**src/rtl/keypad_pkg.sv**
```systemverilog
// Shared types and key-map constants for the 4x4 keypad scanner.
package keypad_pkg;

    typedef enum logic [2:0] {
        IDLE,
        LOAD,
        STROBE,
        HOLD,
        WAIT_REL
    } emit_state_t;

    typedef enum logic [1:0] {
        CODE_NONE,
        CODE_KEY,
        CODE_MULTI
    } code_kind_t;

    // idx is row*4+col; forced to zero for NONE and MULTI so frames compare cleanly
    typedef struct packed {
        code_kind_t kind;
        logic [3:0] idx;
    } frame_code_t;

    localparam int          CODE_W     = $bits(frame_code_t);
    localparam frame_code_t FRAME_NONE = '{kind: CODE_NONE, idx: 4'd0};

    localparam logic [3:0] IDX_ADD  = 4'd3;
    localparam logic [3:0] IDX_SUB  = 4'd7;
    localparam logic [3:0] IDX_MUL  = 4'd11;
    localparam logic [3:0] IDX_DIV  = 4'd15;
    localparam logic [3:0] IDX_STAR = 4'd12;
    localparam logic [3:0] IDX_HASH = 4'd14;

    function automatic logic [9:0] digit_onehot(input logic [3:0] idx);
        logic [9:0] oh;
        oh = '0;
        case (idx)
            4'd0:    oh[1] = 1'b1;
            4'd1:    oh[2] = 1'b1;
            4'd2:    oh[3] = 1'b1;
            4'd4:    oh[4] = 1'b1;
            4'd5:    oh[5] = 1'b1;
            4'd6:    oh[6] = 1'b1;
            4'd8:    oh[7] = 1'b1;
            4'd9:    oh[8] = 1'b1;
            4'd10:   oh[9] = 1'b1;
            4'd13:   oh[0] = 1'b1;
            default: oh    = '0;
        endcase
        return oh;
    endfunction

endpackage

```
**src/rtl/keypad_debounce.sv**
```systemverilog
// Frame-code debouncer: a code becomes stable after DEBOUNCE_N identical consecutive frames.
module keypad_debounce
    import keypad_pkg::*;
#(
    parameter int DEBOUNCE_N = 4
) (
    input  logic              clk,
    input  logic              rst_n,
    input  logic              frame_vld,
    input  logic [CODE_W-1:0] frame_in,
    output logic [CODE_W-1:0] stable_code,
    output logic              stable_upd
);

    localparam int CNT_W = $clog2(DEBOUNCE_N + 1);

    logic [CODE_W-1:0] cand;
    logic [CNT_W-1:0]  cnt;
    logic [CNT_W-1:0]  cnt_next;
    logic              same;
    logic              reach;

    always_comb begin
        same = (frame_in == cand);
        if (!same)
            cnt_next = CNT_W'(1);
        else if (cnt == CNT_W'(DEBOUNCE_N))
            cnt_next = cnt;
        else
            cnt_next = cnt + 1'b1;
        // fire once on the frame that completes the run, not on every later repeat
        reach = (cnt_next == CNT_W'(DEBOUNCE_N)) && !(same && cnt == CNT_W'(DEBOUNCE_N));
    end

    always_ff @(posedge clk or negedge rst_n) begin
        if (!rst_n) begin
            cand        <= FRAME_NONE;
            cnt         <= '0;
            stable_code <= FRAME_NONE;
            stable_upd  <= 1'b0;
        end else begin
            stable_upd <= 1'b0;
            if (frame_vld) begin
                cand <= frame_in;
                cnt  <= cnt_next;
                if (reach) begin
                    stable_code <= frame_in;
                    stable_upd  <= 1'b1;
                end
            end
        end
    end

endmodule

```
**src/rtl/keypad_scan.sv**
```systemverilog
// 4x4 keypad column scanner with debounced single-shot key emission.
// Define KEYPAD_CODE_EN to add the raw key_code/key_vld outputs.
module keypad_scan
    import keypad_pkg::*;
#(
    parameter int SCAN_DIV   = 50000,
    parameter int DEBOUNCE_N = 4,
    parameter int SET_LEN    = 25
) (
    input  logic       clk,
    input  logic       rst_n,
    input  logic [3:0] row,
    output logic [3:0] col,
    output logic [9:0] KEY,
    output logic       Add,
    output logic       Sub,
    output logic       Mul,
    output logic       Div,
    output logic       set,
    output logic       clr
`ifdef KEYPAD_CODE_EN
    ,
    output logic [3:0] key_code,
    output logic       key_vld
`endif
);

    localparam int DIV_W = (SCAN_DIV > 1) ? $clog2(SCAN_DIV) : 1;
    localparam int SET_W = $clog2(SET_LEN + 1);

    // rows idle high, so the synchroniser clears to the released level
    logic [3:0] row_meta, row_sync;
    always_ff @(posedge clk or negedge rst_n) begin
        if (!rst_n) begin
            row_meta <= '1;
            row_sync <= '1;
        end else begin
            row_meta <= row;
            row_sync <= row_meta;
        end
    end

    logic [DIV_W-1:0] dwell_cnt;
    logic [1:0]       col_idx;
    logic             dwell_end;

    assign dwell_end = (dwell_cnt == DIV_W'(SCAN_DIV - 1));
    assign col       = ~(4'b0001 << col_idx);

    always_ff @(posedge clk or negedge rst_n) begin
        if (!rst_n) begin
            dwell_cnt <= '0;
            col_idx   <= '0;
        end else if (dwell_end) begin
            dwell_cnt <= '0;
            col_idx   <= col_idx + 2'd1;
        end else begin
            dwell_cnt <= dwell_cnt + 1'b1;
        end
    end

    logic              acc_found, acc_multi;
    logic [3:0]        acc_idx;
    logic [2:0]        hit_cnt;
    logic [1:0]        hit_row;
    logic              sum_found, sum_multi;
    logic [3:0]        sum_idx;
    frame_code_t       frame_code;
    logic              frame_vld;
    logic [CODE_W-1:0] frame_q;

    always_comb begin
        hit_cnt = '0;
        hit_row = '0;
        for (int unsigned r = 0; r < 4; r++) begin
            if (!row_sync[r]) begin
                if (hit_cnt == 3'd0)
                    hit_row = 2'(r);
                hit_cnt = hit_cnt + 3'd1;
            end
        end
        sum_found = acc_found | (hit_cnt != 3'd0);
        sum_multi = acc_multi | (hit_cnt > 3'd1) | (acc_found & (hit_cnt != 3'd0));
        sum_idx   = acc_found ? acc_idx : {hit_row, col_idx};
        frame_code = FRAME_NONE;
        if (sum_multi)
            frame_code = '{kind: CODE_MULTI, idx: 4'd0};
        else if (sum_found)
            frame_code = '{kind: CODE_KEY, idx: sum_idx};
    end

    always_ff @(posedge clk or negedge rst_n) begin
        if (!rst_n) begin
            acc_found <= 1'b0;
            acc_multi <= 1'b0;
            acc_idx   <= '0;
            frame_vld <= 1'b0;
            frame_q   <= FRAME_NONE;
        end else begin
            frame_vld <= 1'b0;
            if (dwell_end) begin
                if (col_idx == 2'd3) begin
                    frame_vld <= 1'b1;
                    frame_q   <= frame_code;
                    acc_found <= 1'b0;
                    acc_multi <= 1'b0;
                    acc_idx   <= '0;
                end else begin
                    acc_found <= sum_found;
                    acc_multi <= sum_multi;
                    acc_idx   <= sum_idx;
                end
            end
        end
    end

    logic [CODE_W-1:0] stable_bits;
    logic              stable_upd;
    frame_code_t       stable;

    keypad_debounce #(
        .DEBOUNCE_N(DEBOUNCE_N)
    ) u_debounce (
        .clk        (clk),
        .rst_n      (rst_n),
        .frame_vld  (frame_vld),
        .frame_in   (frame_q),
        .stable_code(stable_bits),
        .stable_upd (stable_upd)
    );

    assign stable = frame_code_t'(stable_bits);

    emit_state_t      state, state_next;
    logic [3:0]       key_idx;
    logic [SET_W-1:0] set_cnt;
    logic             none_seen;
    logic             hold_out;

    // none_seen needs an observed stable NONE; the reset value of the stable
    // code does not count, so a key held through reset is never emitted
    always_ff @(posedge clk or negedge rst_n) begin
        if (!rst_n) begin
            state     <= IDLE;
            key_idx   <= '0;
            set_cnt   <= '0;
            none_seen <= 1'b0;
        end else begin
            state <= state_next;
            if (stable_upd)
                none_seen <= (stable.kind == CODE_NONE);
            if (state == IDLE && state_next == LOAD)
                key_idx <= stable.idx;
            if (state == STROBE)
                set_cnt <= set_cnt + 1'b1;
            else
                set_cnt <= '0;
        end
    end

    always_comb begin
        state_next = state;
        hold_out   = 1'b0;
        set        = 1'b0;
        clr        = 1'b0;
        KEY        = '0;
        Add        = 1'b0;
        Sub        = 1'b0;
        Mul        = 1'b0;
        Div        = 1'b0;
        case (state)
            IDLE: begin
                if (stable_upd && stable.kind == CODE_KEY && none_seen)
                    state_next = LOAD;
                else if (stable_upd && stable.kind != CODE_NONE)
                    state_next = WAIT_REL;
            end
            LOAD: begin
                hold_out = 1'b1;
                if (key_idx == IDX_STAR) begin
                    clr        = 1'b1;
                    state_next = WAIT_REL;
                end else begin
                    state_next = STROBE;
                end
            end
            STROBE: begin
                hold_out = 1'b1;
                set      = 1'b1;
                if (set_cnt == SET_W'(SET_LEN - 1))
                    state_next = HOLD;
            end
            HOLD: begin
                hold_out   = 1'b1;
                state_next = WAIT_REL;
            end
            WAIT_REL: begin
                if (stable.kind == CODE_NONE)
                    state_next = IDLE;
            end
            default: state_next = IDLE;
        endcase
        if (hold_out) begin
            KEY = digit_onehot(key_idx);
            Add = (key_idx == IDX_ADD);
            Sub = (key_idx == IDX_SUB);
            Mul = (key_idx == IDX_MUL);
            Div = (key_idx == IDX_DIV);
        end
    end

`ifdef KEYPAD_CODE_EN
    assign key_code = key_idx;
    assign key_vld  = (state == LOAD);
`endif

endmodule

```
**config.mk**
```make
export PLATFORM = ihp-sg13g2
export DESIGN_NAME = keypad_scan
export DESIGN_NICKNAME = d
export VERILOG_FILES = /design/src/rtl/keypad_pkg.sv /design/src/rtl/keypad_debounce.sv /design/src/rtl/keypad_scan.sv
export SDC_FILE = /design/constraint.sdc
export NUM_CORES = 1
export LEC_CHECK = 0
export ABC_CLOCK_PERIOD_IN_PS = 1200
export BUFFER_PORTS_ARGS = -buffer_cell sg13g2_buf_2
export CAP_MARGIN = 15
export CELL_PAD_IN_SITES_DETAIL_PLACEMENT = 0
export CELL_PAD_IN_SITES_GLOBAL_PLACEMENT = 1
export CORE_MARGIN = 20
export CORE_UTILIZATION = 44
export DETAILED_ROUTE_END_ITERATION = 8
export GPL_TIMING_DRIVEN = 1
export PLACE_DENSITY = 0.89
export REMOVE_ABC_BUFFERS = 1
export SLEW_MARGIN = 20
export SYNTH_ARGS = -nofsm -noshare
export SYNTH_HDL_FRONTEND = slang
export SYNTH_SLANG_ARGS = --single-unit
```
**constraint.sdc**
```tcl
create_clock -name clk -period 1.2 [get_ports clk]
set_input_delay 0 -clock clk [delete_from_list [all_inputs] [get_ports clk]]
set_output_delay 0 -clock clk [all_outputs]
set_load 0.05 [all_outputs]
```
==> flow_summary.yaml, run 1 <==
placement:
  place_area_um2: 6147
  dp_hpwl_um: 6136
  gp_congestion: 0.5013
  port_buffers: 25
route:
  viasPerCell: 5.953
  drt_iter0_markers: 135
  routed-wl-metal4_um: 44
  antenna_left: 0
  drc: 0
  routed_wl_um: 8307
  via_count: 2256
  metal2Wirelength_um: 4656
  drt_first_pass_iters: 4
  metal3_length_um: 3606
  wl_per_cell_um: 21.92
timing:
  fmax_mhz: 867.6
  hold_viol: 0
  maxSlewViolCount: 0
  finalCriticalPeriod_ps: 1153
  drv_fanout: 1
  tightest_slew_ps: 333.8
  finalSetupViolCount: 0
  fin_crit_sh_pct: 96.05
  grt_setup_unrepaired: "yes"
  clock_skew_ps: 4.870
  max_slew_margin_pct: 86.69
critical_path:
  crit_type: "reg -> out"
  worst-path-buf-inv: 2
  cpLargestDelayFamily: "simple AND/OR/NAND/NOR gates"
  crit_slowest_cell: "or2_2"
  required_ps: 1200
  critPathMaxStageDelay_ps: 190
  critPathLaunchType: "flop"
  cp_max_fo: 7
  critPathArrivalTime_ps: 1150
  crit_chain: "buf_1 > or2_2 > nor4_1 > buf_2"
  cp-end-kind: "output port"
cts:
  cts_sinks: 68
  insertion_delay_ps: 330
  cts_max_level: 4
  cts_buffers: 17
  clock_path_buffers: 2
  clkSlewWorstSetupHoldPaths_ps: 30
  cts_tree: "built"
  clockRootBuffer: "buf_4"
power_and_ir_drop:
  finalPower_mw: 4.802
  power_leakage_nw: 395.2
  powerDensity_nw_per_um2: 706.9
  peakVddDrop_mv: 5.262
floorplan:
  dieWidth_um: 154.5
  coreArea_um2: 12520
  start_util_pct: 46.06
  tap_cells: 0
  pin_count: 26
  die-area_um2: 23870
  row_count: 29
  die_h_um: 154.5
grt:
  grt_max_degree: 17
  antenna_found_initial: 0
  grt_pass1_wl_um: 13990
  first_global_vias: 2411
  grt_overflow: 0
  grt_use_total_pct: 5.118
cells_and_area:
  seq_area_um2: 3339
  area_growth_pct: 17.77
  diodes: 0
  finish.utilization_pct: 54.25
  multi_input_area_um2: 2292
  num-nets-final: 375
  final_design_area_no_fill_um2: 6793
  drive_above_1_share_pct: 15.30
  fillCellCount: 684
synth:
  ys.flop_type: "dfrbpq_1"
  syn-instance-count: 298
  synthTopCellsByCount: "dfrbpq_1, nor2_1, mux2_1"
  ys_seq_area_share_pct: 57.76
  synth.most_common_cell: "dfrbpq_1"
  synth_seq_cells: 68
  yosysWarnings: 1
  syn_area_um2: 5768
  synth.top_cell.area_share_pct: 57.76
  synth.lib_cells_used.distinct: 29
  synth_top_cell_by_area: "dfrbpq_1"
  syn_area_per_cell_um2: 19.36
  synth_area_leaders: "dfrbpq_1, mux2_1, nor2_1"
worst_hold_path:
  min_path_type: "in -> reg"
outcome:
  status: "finished, violations left"
  violations: "max-fanout violations"
run:
  maxCapViolations: 0
## cells by family (layout without fill, tap and decap cells)
family / after synthesis / count (layout) / synth area share [%]
simple gates: 123 / 123 / 19.72
flops: 68 / 68 / 57.76
compound gates: 30 / 30 / 5.282
buf+inv: 27 / 108 / 3.083
xor+xnor: 25 / 25 / 6.291
mux: 25 / 25 / 7.864
## flip-flops by register name, summed over array words and instances, names as in the netlist, 4 cells and up
name	flops
key_idx	4
u_debounce.cand	6
acc_idx	4
set_cnt	5
frame_q	6
row_sync	4
dwell_cnt	16
u_debounce.stable_code	6
row_meta	4
## cell type report
class                   count  share of cell area, %
clock buffers              17                  5.769
clock inverters            12                 0.9615
inverters                  16                  1.282
multi-input cells         203                  33.73
flip-flops and latches     68                  49.15
repair buffers             63                  9.108
## cells in the final DEF, fill, tap and decap left out, drive strengths merged, types with 6 or more instances in the layout
cell and instances:
o21ai 10, dfrbpq 68, nand2 16, nand2b 9
a21oi 10, buf 75, xnor2 13, nor4 8
inv 28, nand3 10, and2 6, xor2 12
nor2 27, mux2 25, nor3 15, nand4 9
or2 7
## per-layer routing
metal,track usage (%),vias up,part of all wire [%]
Metal1,-,1244,-
Metal2,12.96,998,56
Metal3,8.091,14,43
Metal4,0,0,0.53
Metal5,0,-,0
## repair_timing
item / in CTS / in global routing
hold buffers: 5 / 0
endpoints found under the hold margin: 6 / 0
setup endpoints to repair: 0 / 20
setup buffers: 0 / 1
resized for setup: 0 / 20
## path summary, 6_finish.rpt
check / startpoint / end / slack (ps) / depth (start not counted)
hold / removal: row[1] / row_meta[1] / 130 / 3
setup reg to reg: dwell_cnt[1] / dwell_cnt[13] / 100 / 5
min in group asynchronous: rst_n / dwell_cnt[12] / 270 / 2
hold reg to reg: row_meta[0] / row_sync[0] / 190 / 0
setup / recovery: state[2] / KEY[2] / 50 / 4
max in group asynchronous: rst_n / key_idx[0] / 490 / 4
## worst register-to-register path, stage by stage (launching register included)
cell      delay, ps
dfrbpq_1        230
nand4_1         120
buf_2           110
nor3_1          230
nand4_1         180
xnor2_1         120
## metrics by stage
stage | worst slack [ps] | setup TNS (ps) | std cells | hold slack, ps
floorplan | 81.79 | 0 | 287 | 50.84
global placement | 127.1 | 0 | 344 | 108.0
detailed placement | 56.54 | 0 | 344 | 108.8
CTS | 4.108 | 0 | 378 | 120.3
global route | -40.38 | -177.7 | 379 | 108.5
finish | 47.37 | 0 | 379 | 129.5
## power by group
group	total, mW	internal, mW	switching [mW]
sequential	3.06	3.05	0.00508
clock	1.67	1.03	0.634
combinational	0.0743	0.0302	0.0441
total	4.80	4.12	0.683
Note: power is estimated with default switching activity, not from simulation.
==> inputs of run 2 (changes only) <==
--- a/config.mk
+++ b/config.mk
@@ -5,16 +5,16 @@
 export SDC_FILE = /design/constraint.sdc
 export NUM_CORES = 1
 export LEC_CHECK = 0
-export ABC_CLOCK_PERIOD_IN_PS = 1200
+export ABC_CLOCK_PERIOD_IN_PS = 1100
 export BUFFER_PORTS_ARGS = -buffer_cell sg13g2_buf_2
 export CAP_MARGIN = 15
 export CELL_PAD_IN_SITES_DETAIL_PLACEMENT = 0
 export CELL_PAD_IN_SITES_GLOBAL_PLACEMENT = 1
 export CORE_MARGIN = 20
-export CORE_UTILIZATION = 44
+export CORE_UTILIZATION = 49
 export DETAILED_ROUTE_END_ITERATION = 8
 export GPL_TIMING_DRIVEN = 1
-export PLACE_DENSITY = 0.89
+export PLACE_DENSITY = 0.94
 export REMOVE_ABC_BUFFERS = 1
 export SLEW_MARGIN = 20
 export SYNTH_ARGS = -nofsm -noshare
==> constraint.sdc (replaced) <==
create_clock -name clk -period 1.1 [get_ports clk]
set_input_delay 0 -clock clk [delete_from_list [all_inputs] [get_ports clk]]
set_output_delay 0 -clock clk [all_outputs]
set_load 0.05 [all_outputs]
==> run 2 against run 1 <==
The run still ends with max-fanout violations unresolved. Highest routed layer unchanged. Clock power is 8% higher. Clock skew decreased by 1.4 ps. Final area is 7.5% higher. Worst setup slack lost 39 ps. Total power rose by 8.7%. Die area is 7.6% lower. Cell count increased by 8.4%. Register-to-register slack got worse by 50 ps. Combinational power increased by 10%. Critical endpoint is now KEY[6].
==> flow_summary.yaml, run 2 (synthesis results as in run 1) <==
timing:
  max_slew_margin_pct: 91.14
  drv_fanout: 1
  grt_setup_unrepaired: "yes"
  tightest_slew_ps: 222.2
  clock_skew_ps: 3.433
  finalCriticalPeriod_ps: 1092
  fin_crit_sh_pct: 99.23
  fmax_mhz: 916.1
  hold_viol: 0
  maxSlewViolCount: 0
  whs_ps: 133.0
  finalSetupViolCount: 0
power_and_ir_drop:
  switching_share_pct: 13.91
  powerDensity_nw_per_um2: 715.1
  p_comb_share_pct: 1.6
  power_leakage_nw: 285.6
  p_switching_uw: 726.3
  peakVddDrop_mv: 8.530
  finalPower_mw: 5.222
  p_int_mw: 4.496
  pwr-share-seq_pct: 64.0
  clkPwrFrac_pct: 34.5
floorplan:
  row_count: 27
  dieWidth_um: 148.5
  pin_count: 26
  coreArea_um2: 11020
  die_h_um: 148.5
  start_util_pct: 52.33
  tap_cells: 0
  die-area_um2: 22050
run:
  maxCapViolations: 0
critical_path:
  rr_endpoint: "acc_idx[1]"
  startpoint: "key_idx[3]"
  ff2ff_path_depth: 5
  cp_max_fo: 7
  worstReg2RegStart: "dwell_cnt[14]"
  critPathLaunchType: "flop"
  cp-end-kind: "output port"
  critical_path.endpoint: "KEY[6]"
  critPathArrivalTime_ps: 1090
  required_ps: 1100
  rrSetupSlack_ps: 50
  crit_type: "reg -> out"
placement:
  dp_hpwl_um: 6344
  gp_congestion: 0.5139
  place_area_um2: 6225
  port_buffers: 25
grt:
  grt_max_degree: 17
  grt_overflow: 0
  antenna_found_initial: 0
  grt_pass1_wl_um: 14100
  first_global_vias: 2328
  grt_use_total_pct: 5.701
cells_and_area:
  finish.utilization_pct: 66.26
  drive_above_1_share_pct: 22.87
  mostFrequentLayoutCells: "dfrbpq_1, buf_1, buf_8"
  largest_reg_flops: 16
  num-nets-final: 407
  final_common_cell: "dfrbpq_1"
  registers.top_by_ff_count: "dwell_cnt"
  diodes: 0
  final_design_area_no_fill_um2: 7303
  area_growth_pct: 26.61
  fillCellCount: 520
outcome:
  status: "finished, violations left"
  violations: "max-fanout violations"
cts:
  clock_path_buffers: 2
  cts_max_level: 4
  clkSlewWorstSetupHoldPaths_ps: 30
  cts_buffers: 17
  cts_sinks: 68
  clockRootBuffer: "buf_4"
  insertion_delay_ps: 330
  cts_tree: "built"
route:
  drc: 0
  drt_iter0_markers: 129
  via_count: 2428
  drt_first_pass_iters: 4
  routed_wl_um: 9050
  wl_per_cell_um: 22.02
  viasPerCell: 5.908
  antenna_left: 0
worst_hold_path:
  min_path_type: "in -> reg"
[run 2: cell count changes in the layout (fill, tap and decap cells not counted), sizes merged]
| cell | change |
|---|---|
| buf | +32 |
[run 2: routing by layer]
metal   routed length (um)  global-route usage, %  vias up
Metal5                   0                      0        -
Metal4                 197                      0        0
Metal3                3763                  8.724       43
Metal2                5088                  14.82     1082
Metal1                   -                      -     1303
[run 2: critical path, stage by stage (launching register included)]
cell and delay (ps):
dfrbpq_2 220, buf_2 100, nor3_2 90, nand2_2 120, nor2_1 90, buf_4 140
[run 2: worst min-delay path by stage]
stage	cells after the start	start	to	slack, ps
detailed placement	2	row[3]	row_meta[3]	110
global route	3	row[3]	row_meta[3]	100
finish	3	row[1]	row_meta[1]	130
floorplan	1	row[0]	row_meta[0]	50
CTS	3	row[3]	row_meta[3]	120
global placement	2	row[0]	row_meta[0]	110
[run 2: timing repair]
action / in CTS / in global routing
hold buffers: 5 / 0
endpoints found under the setup margin: 16 / 42
setup buffers: 3 / 22
cloned: 0 / 0
gates resized for setup: 32 / 34
pin swaps: 7 / 18
hold endpoints to repair: 7 / 0
[run 2: area by class of cell]
class / instances / area, um2 / share of cell area (%)
clock inverter: 12 / 65.32 / 0.8944
clock buffer: 17 / 391.9 / 5.366
sequential: 68 / 3351 / 45.89
inverter: 16 / 88.91 / 1.217
timing repair buffer: 95 / 1014 / 13.89
multi-input combinational: 203 / 2391 / 32.75
[run 2: power groups by stage]
| stage | sequential [mW] | clock, mW | combinational (mW) |
|---|---|---|---|
| floorplan | 3.37 | 0 | 0.0199 |
| global placement | 3.37 | 0 | 0.0704 |
| detailed placement | 3.37 | 0 | 0.0721 |
| CTS | 3.34 | 1.84 | 0.0832 |
| global route | 3.34 | 1.94 | 0.0907 |
| finish | 3.34 | 1.80 | 0.0820 |
[run 2: per-stage QoR]
| stage | instances | setup WS [ps] | TNS (ps) |
|---|---|---|---|
| after detailed placement | 353 | 35.10 | 0 |
| after floorplan | 287 | -18.21 | -151.6 |
| after CTS | 389 | -5.626 | -8.870 |
| after global routing | 411 | -67.33 | -461.3 |
| after global placement | 353 | 42.57 | 0 |
| final | 411 | 8.463 | 0 |
==> inputs of run 3 (changes only) <==
--- a/config.mk
+++ b/config.mk
@@ -15,7 +15,6 @@
 export DETAILED_ROUTE_END_ITERATION = 8
 export GPL_TIMING_DRIVEN = 1
 export PLACE_DENSITY = 0.94
-export REMOVE_ABC_BUFFERS = 1
 export SLEW_MARGIN = 20
 export SYNTH_ARGS = -nofsm -noshare
 export SYNTH_HDL_FRONTEND = slang
==> run 3 against run 2 <==
Cell count fell by 0.24%. The flow finishes with violations (max-fanout violations, negative setup slack). Largest cell class unchanged. Via count increased by 1.6%. Die area did not move. Register-to-register slack hardly changed. Non-clock buffer count down 1. First-iteration DRC count is 12% higher. Maximum frequency fell by 2.0%. Largest power group unchanged. Sequential cell count did not move. Core utilization fell by 0.12 points. Critical path depth is the same.
==> flow_summary.yaml, run 3 (synthesis results as in run 1) <==
grt:
  grt_overflow: 0
  grt_pass1_wl_um: 13970
  first_global_vias: 2357
  grt_max_degree: 17
  grt_use_total_pct: 5.659
  antenna_found_initial: 0
outcome:
  violations: "max-fanout violations, negative setup slack"
  status: "finished, violations left"
route:
  drt_first_pass_iters: 4
  drc: 0
  via_count: 2467
  routed_wl_um: 9072
  viasPerCell: 6.017
  drt_iter0_markers: 144
  wl_per_cell_um: 22.13
  antenna_left: 0
power_and_ir_drop:
  finalPower_mw: 5.245
  p_switching_uw: 746.9
  peakVddDrop_mv: 7.924
  p_int_mw: 4.497
  powerDensity_nw_per_um2: 719.4
  clkPwrFrac_pct: 34.7
  pwr-share-seq_pct: 63.7
  p_comb_share_pct: 1.6
  power_leakage_nw: 288.7
  switching_share_pct: 14.24
placement:
  place_area_um2: 6214
  post-place-ws_ps: 14.04
  placed_cells: 352
  gp_congestion: 0.5085
  dp_hpwl_um: 6276
  port_buffers: 25
cells_and_area:
  final_design_area_no_fill_um2: 7290
  registers.top_by_ff_count: "dwell_cnt"
  area_growth_pct: 26.39
  fillCellCount: 504
  finish.utilization_pct: 66.14
  final_common_cell: "dfrbpq_1"
  num-nets-final: 406
  mostFrequentLayoutCells: "dfrbpq_1, buf_1, inv_1, buf_8, mux2_1"
  diodes: 0
  drive_above_1_share_pct: 21.71
  largest_reg_flops: 16
  fin_cells: 410
timing:
  max_slew_margin_pct: 86.89
  finalSetupViolCount: 4
  tightest_slew_ps: 328.7
  setup_slack_ps: -13.50
  setup_tns_ps: -28.06
  fmax_mhz: 898.1
  finalCriticalPeriod_ps: 1113
  clock_skew_ps: 6.128
  grt_setup_unrepaired: "yes"
  whs_ps: 134.8
  fin_crit_sh_pct: 101.2
  maxSlewViolCount: 0
  drv_fanout: 1
  hold_viol: 0
cts:
  cts_sinks: 68
  cts_max_level: 4
  clkSlewWorstSetupHoldPaths_ps: 30
  cts_tree: "built"
  clockRootBuffer: "buf_4"
  insertion_delay_ps: 330
  cts_buffers: 17
  clock_path_buffers: 2
floorplan:
  dieWidth_um: 148.5
  die-area_um2: 22050
  start_util_pct: 52.33
  tap_cells: 0
  pin_count: 26
  row_count: 27
  coreArea_um2: 11020
  die_h_um: 148.5
critical_path:
  crit_type: "reg -> out"
  required_ps: 1100
  critPathLaunchType: "flop"
  cp-end-kind: "output port"
  critPathArrivalTime_ps: 1110
  cp_max_fo: 5
worst_hold_path:
  min_path_type: "in -> reg"
synth:
  syn_nets: 304
run:
  maxCapViolations: 0
run 3: worst paths after layout:
check	start	to	slack, ps	cells after the start
setup / recovery	state[1]	KEY[2]	-10	5
hold / removal	row[3]	row_meta[3]	130	3
setup reg to reg	dwell_cnt[0]	frame_q[5]	60	4
hold reg to reg	row_meta[2]	row_sync[2]	190	0
max in group asynchronous	rst_n	acc_idx[3]	440	4
min in group asynchronous	rst_n	frame_vld	250	2
run 3: final cells by class:
type                            instances  area, um2  area share [%]
Sequential cell                        68       3349           45.94
Clock buffer                           17      391.9           5.376
Clock inverter                         12      65.32          0.8960
Inverter                               16      88.91           1.220
Timing Repair Buffer                   94      990.7           13.59
Multi-Input combinational cell        203       2404           32.98
run 3: power groups by stage:
| stage | sequential, mW | clock [mW] | combinational [mW] |
|---|---|---|---|
| after global routing | 3.34 | 1.96 | 0.0922 |
| after CTS | 3.34 | 1.85 | 0.0841 |
| after detailed placement | 3.37 | 0 | 0.0730 |
| final | 3.34 | 1.82 | 0.0831 |
| after floorplan | 3.37 | 0 | 0.0199 |
| after global placement | 3.37 | 0 | 0.0709 |
run 3: timing repair:
item                                   CTS  global route
endpoints found under the hold margin    6             0
setup endpoints to repair               16            46
gates resized for setup                 26            39
hold buffers                             5             0
pin swaps                                5            20
setup buffers                            1            24
run 3: worst max-delay path: stages, from the launching register on:
cell and delay, ps:
dfrbpq_2 210, nor2_2 40, or2_2 160, buf_4 90, nor4_2 150, buf_8 130
run 3: per-layer routing:
metal / share of wire, % / routed length (um) / global-route usage (%) / vias to the layer above
Metal2: 58 / 5265 / 14.88 / 1127
Metal3: 40 / 3618 / 8.531 / 37
Metal4: 2.1 / 187 / 0 / 0
Metal1: - / - / - / 1303
Metal5: 0 / 0 / 0 / -
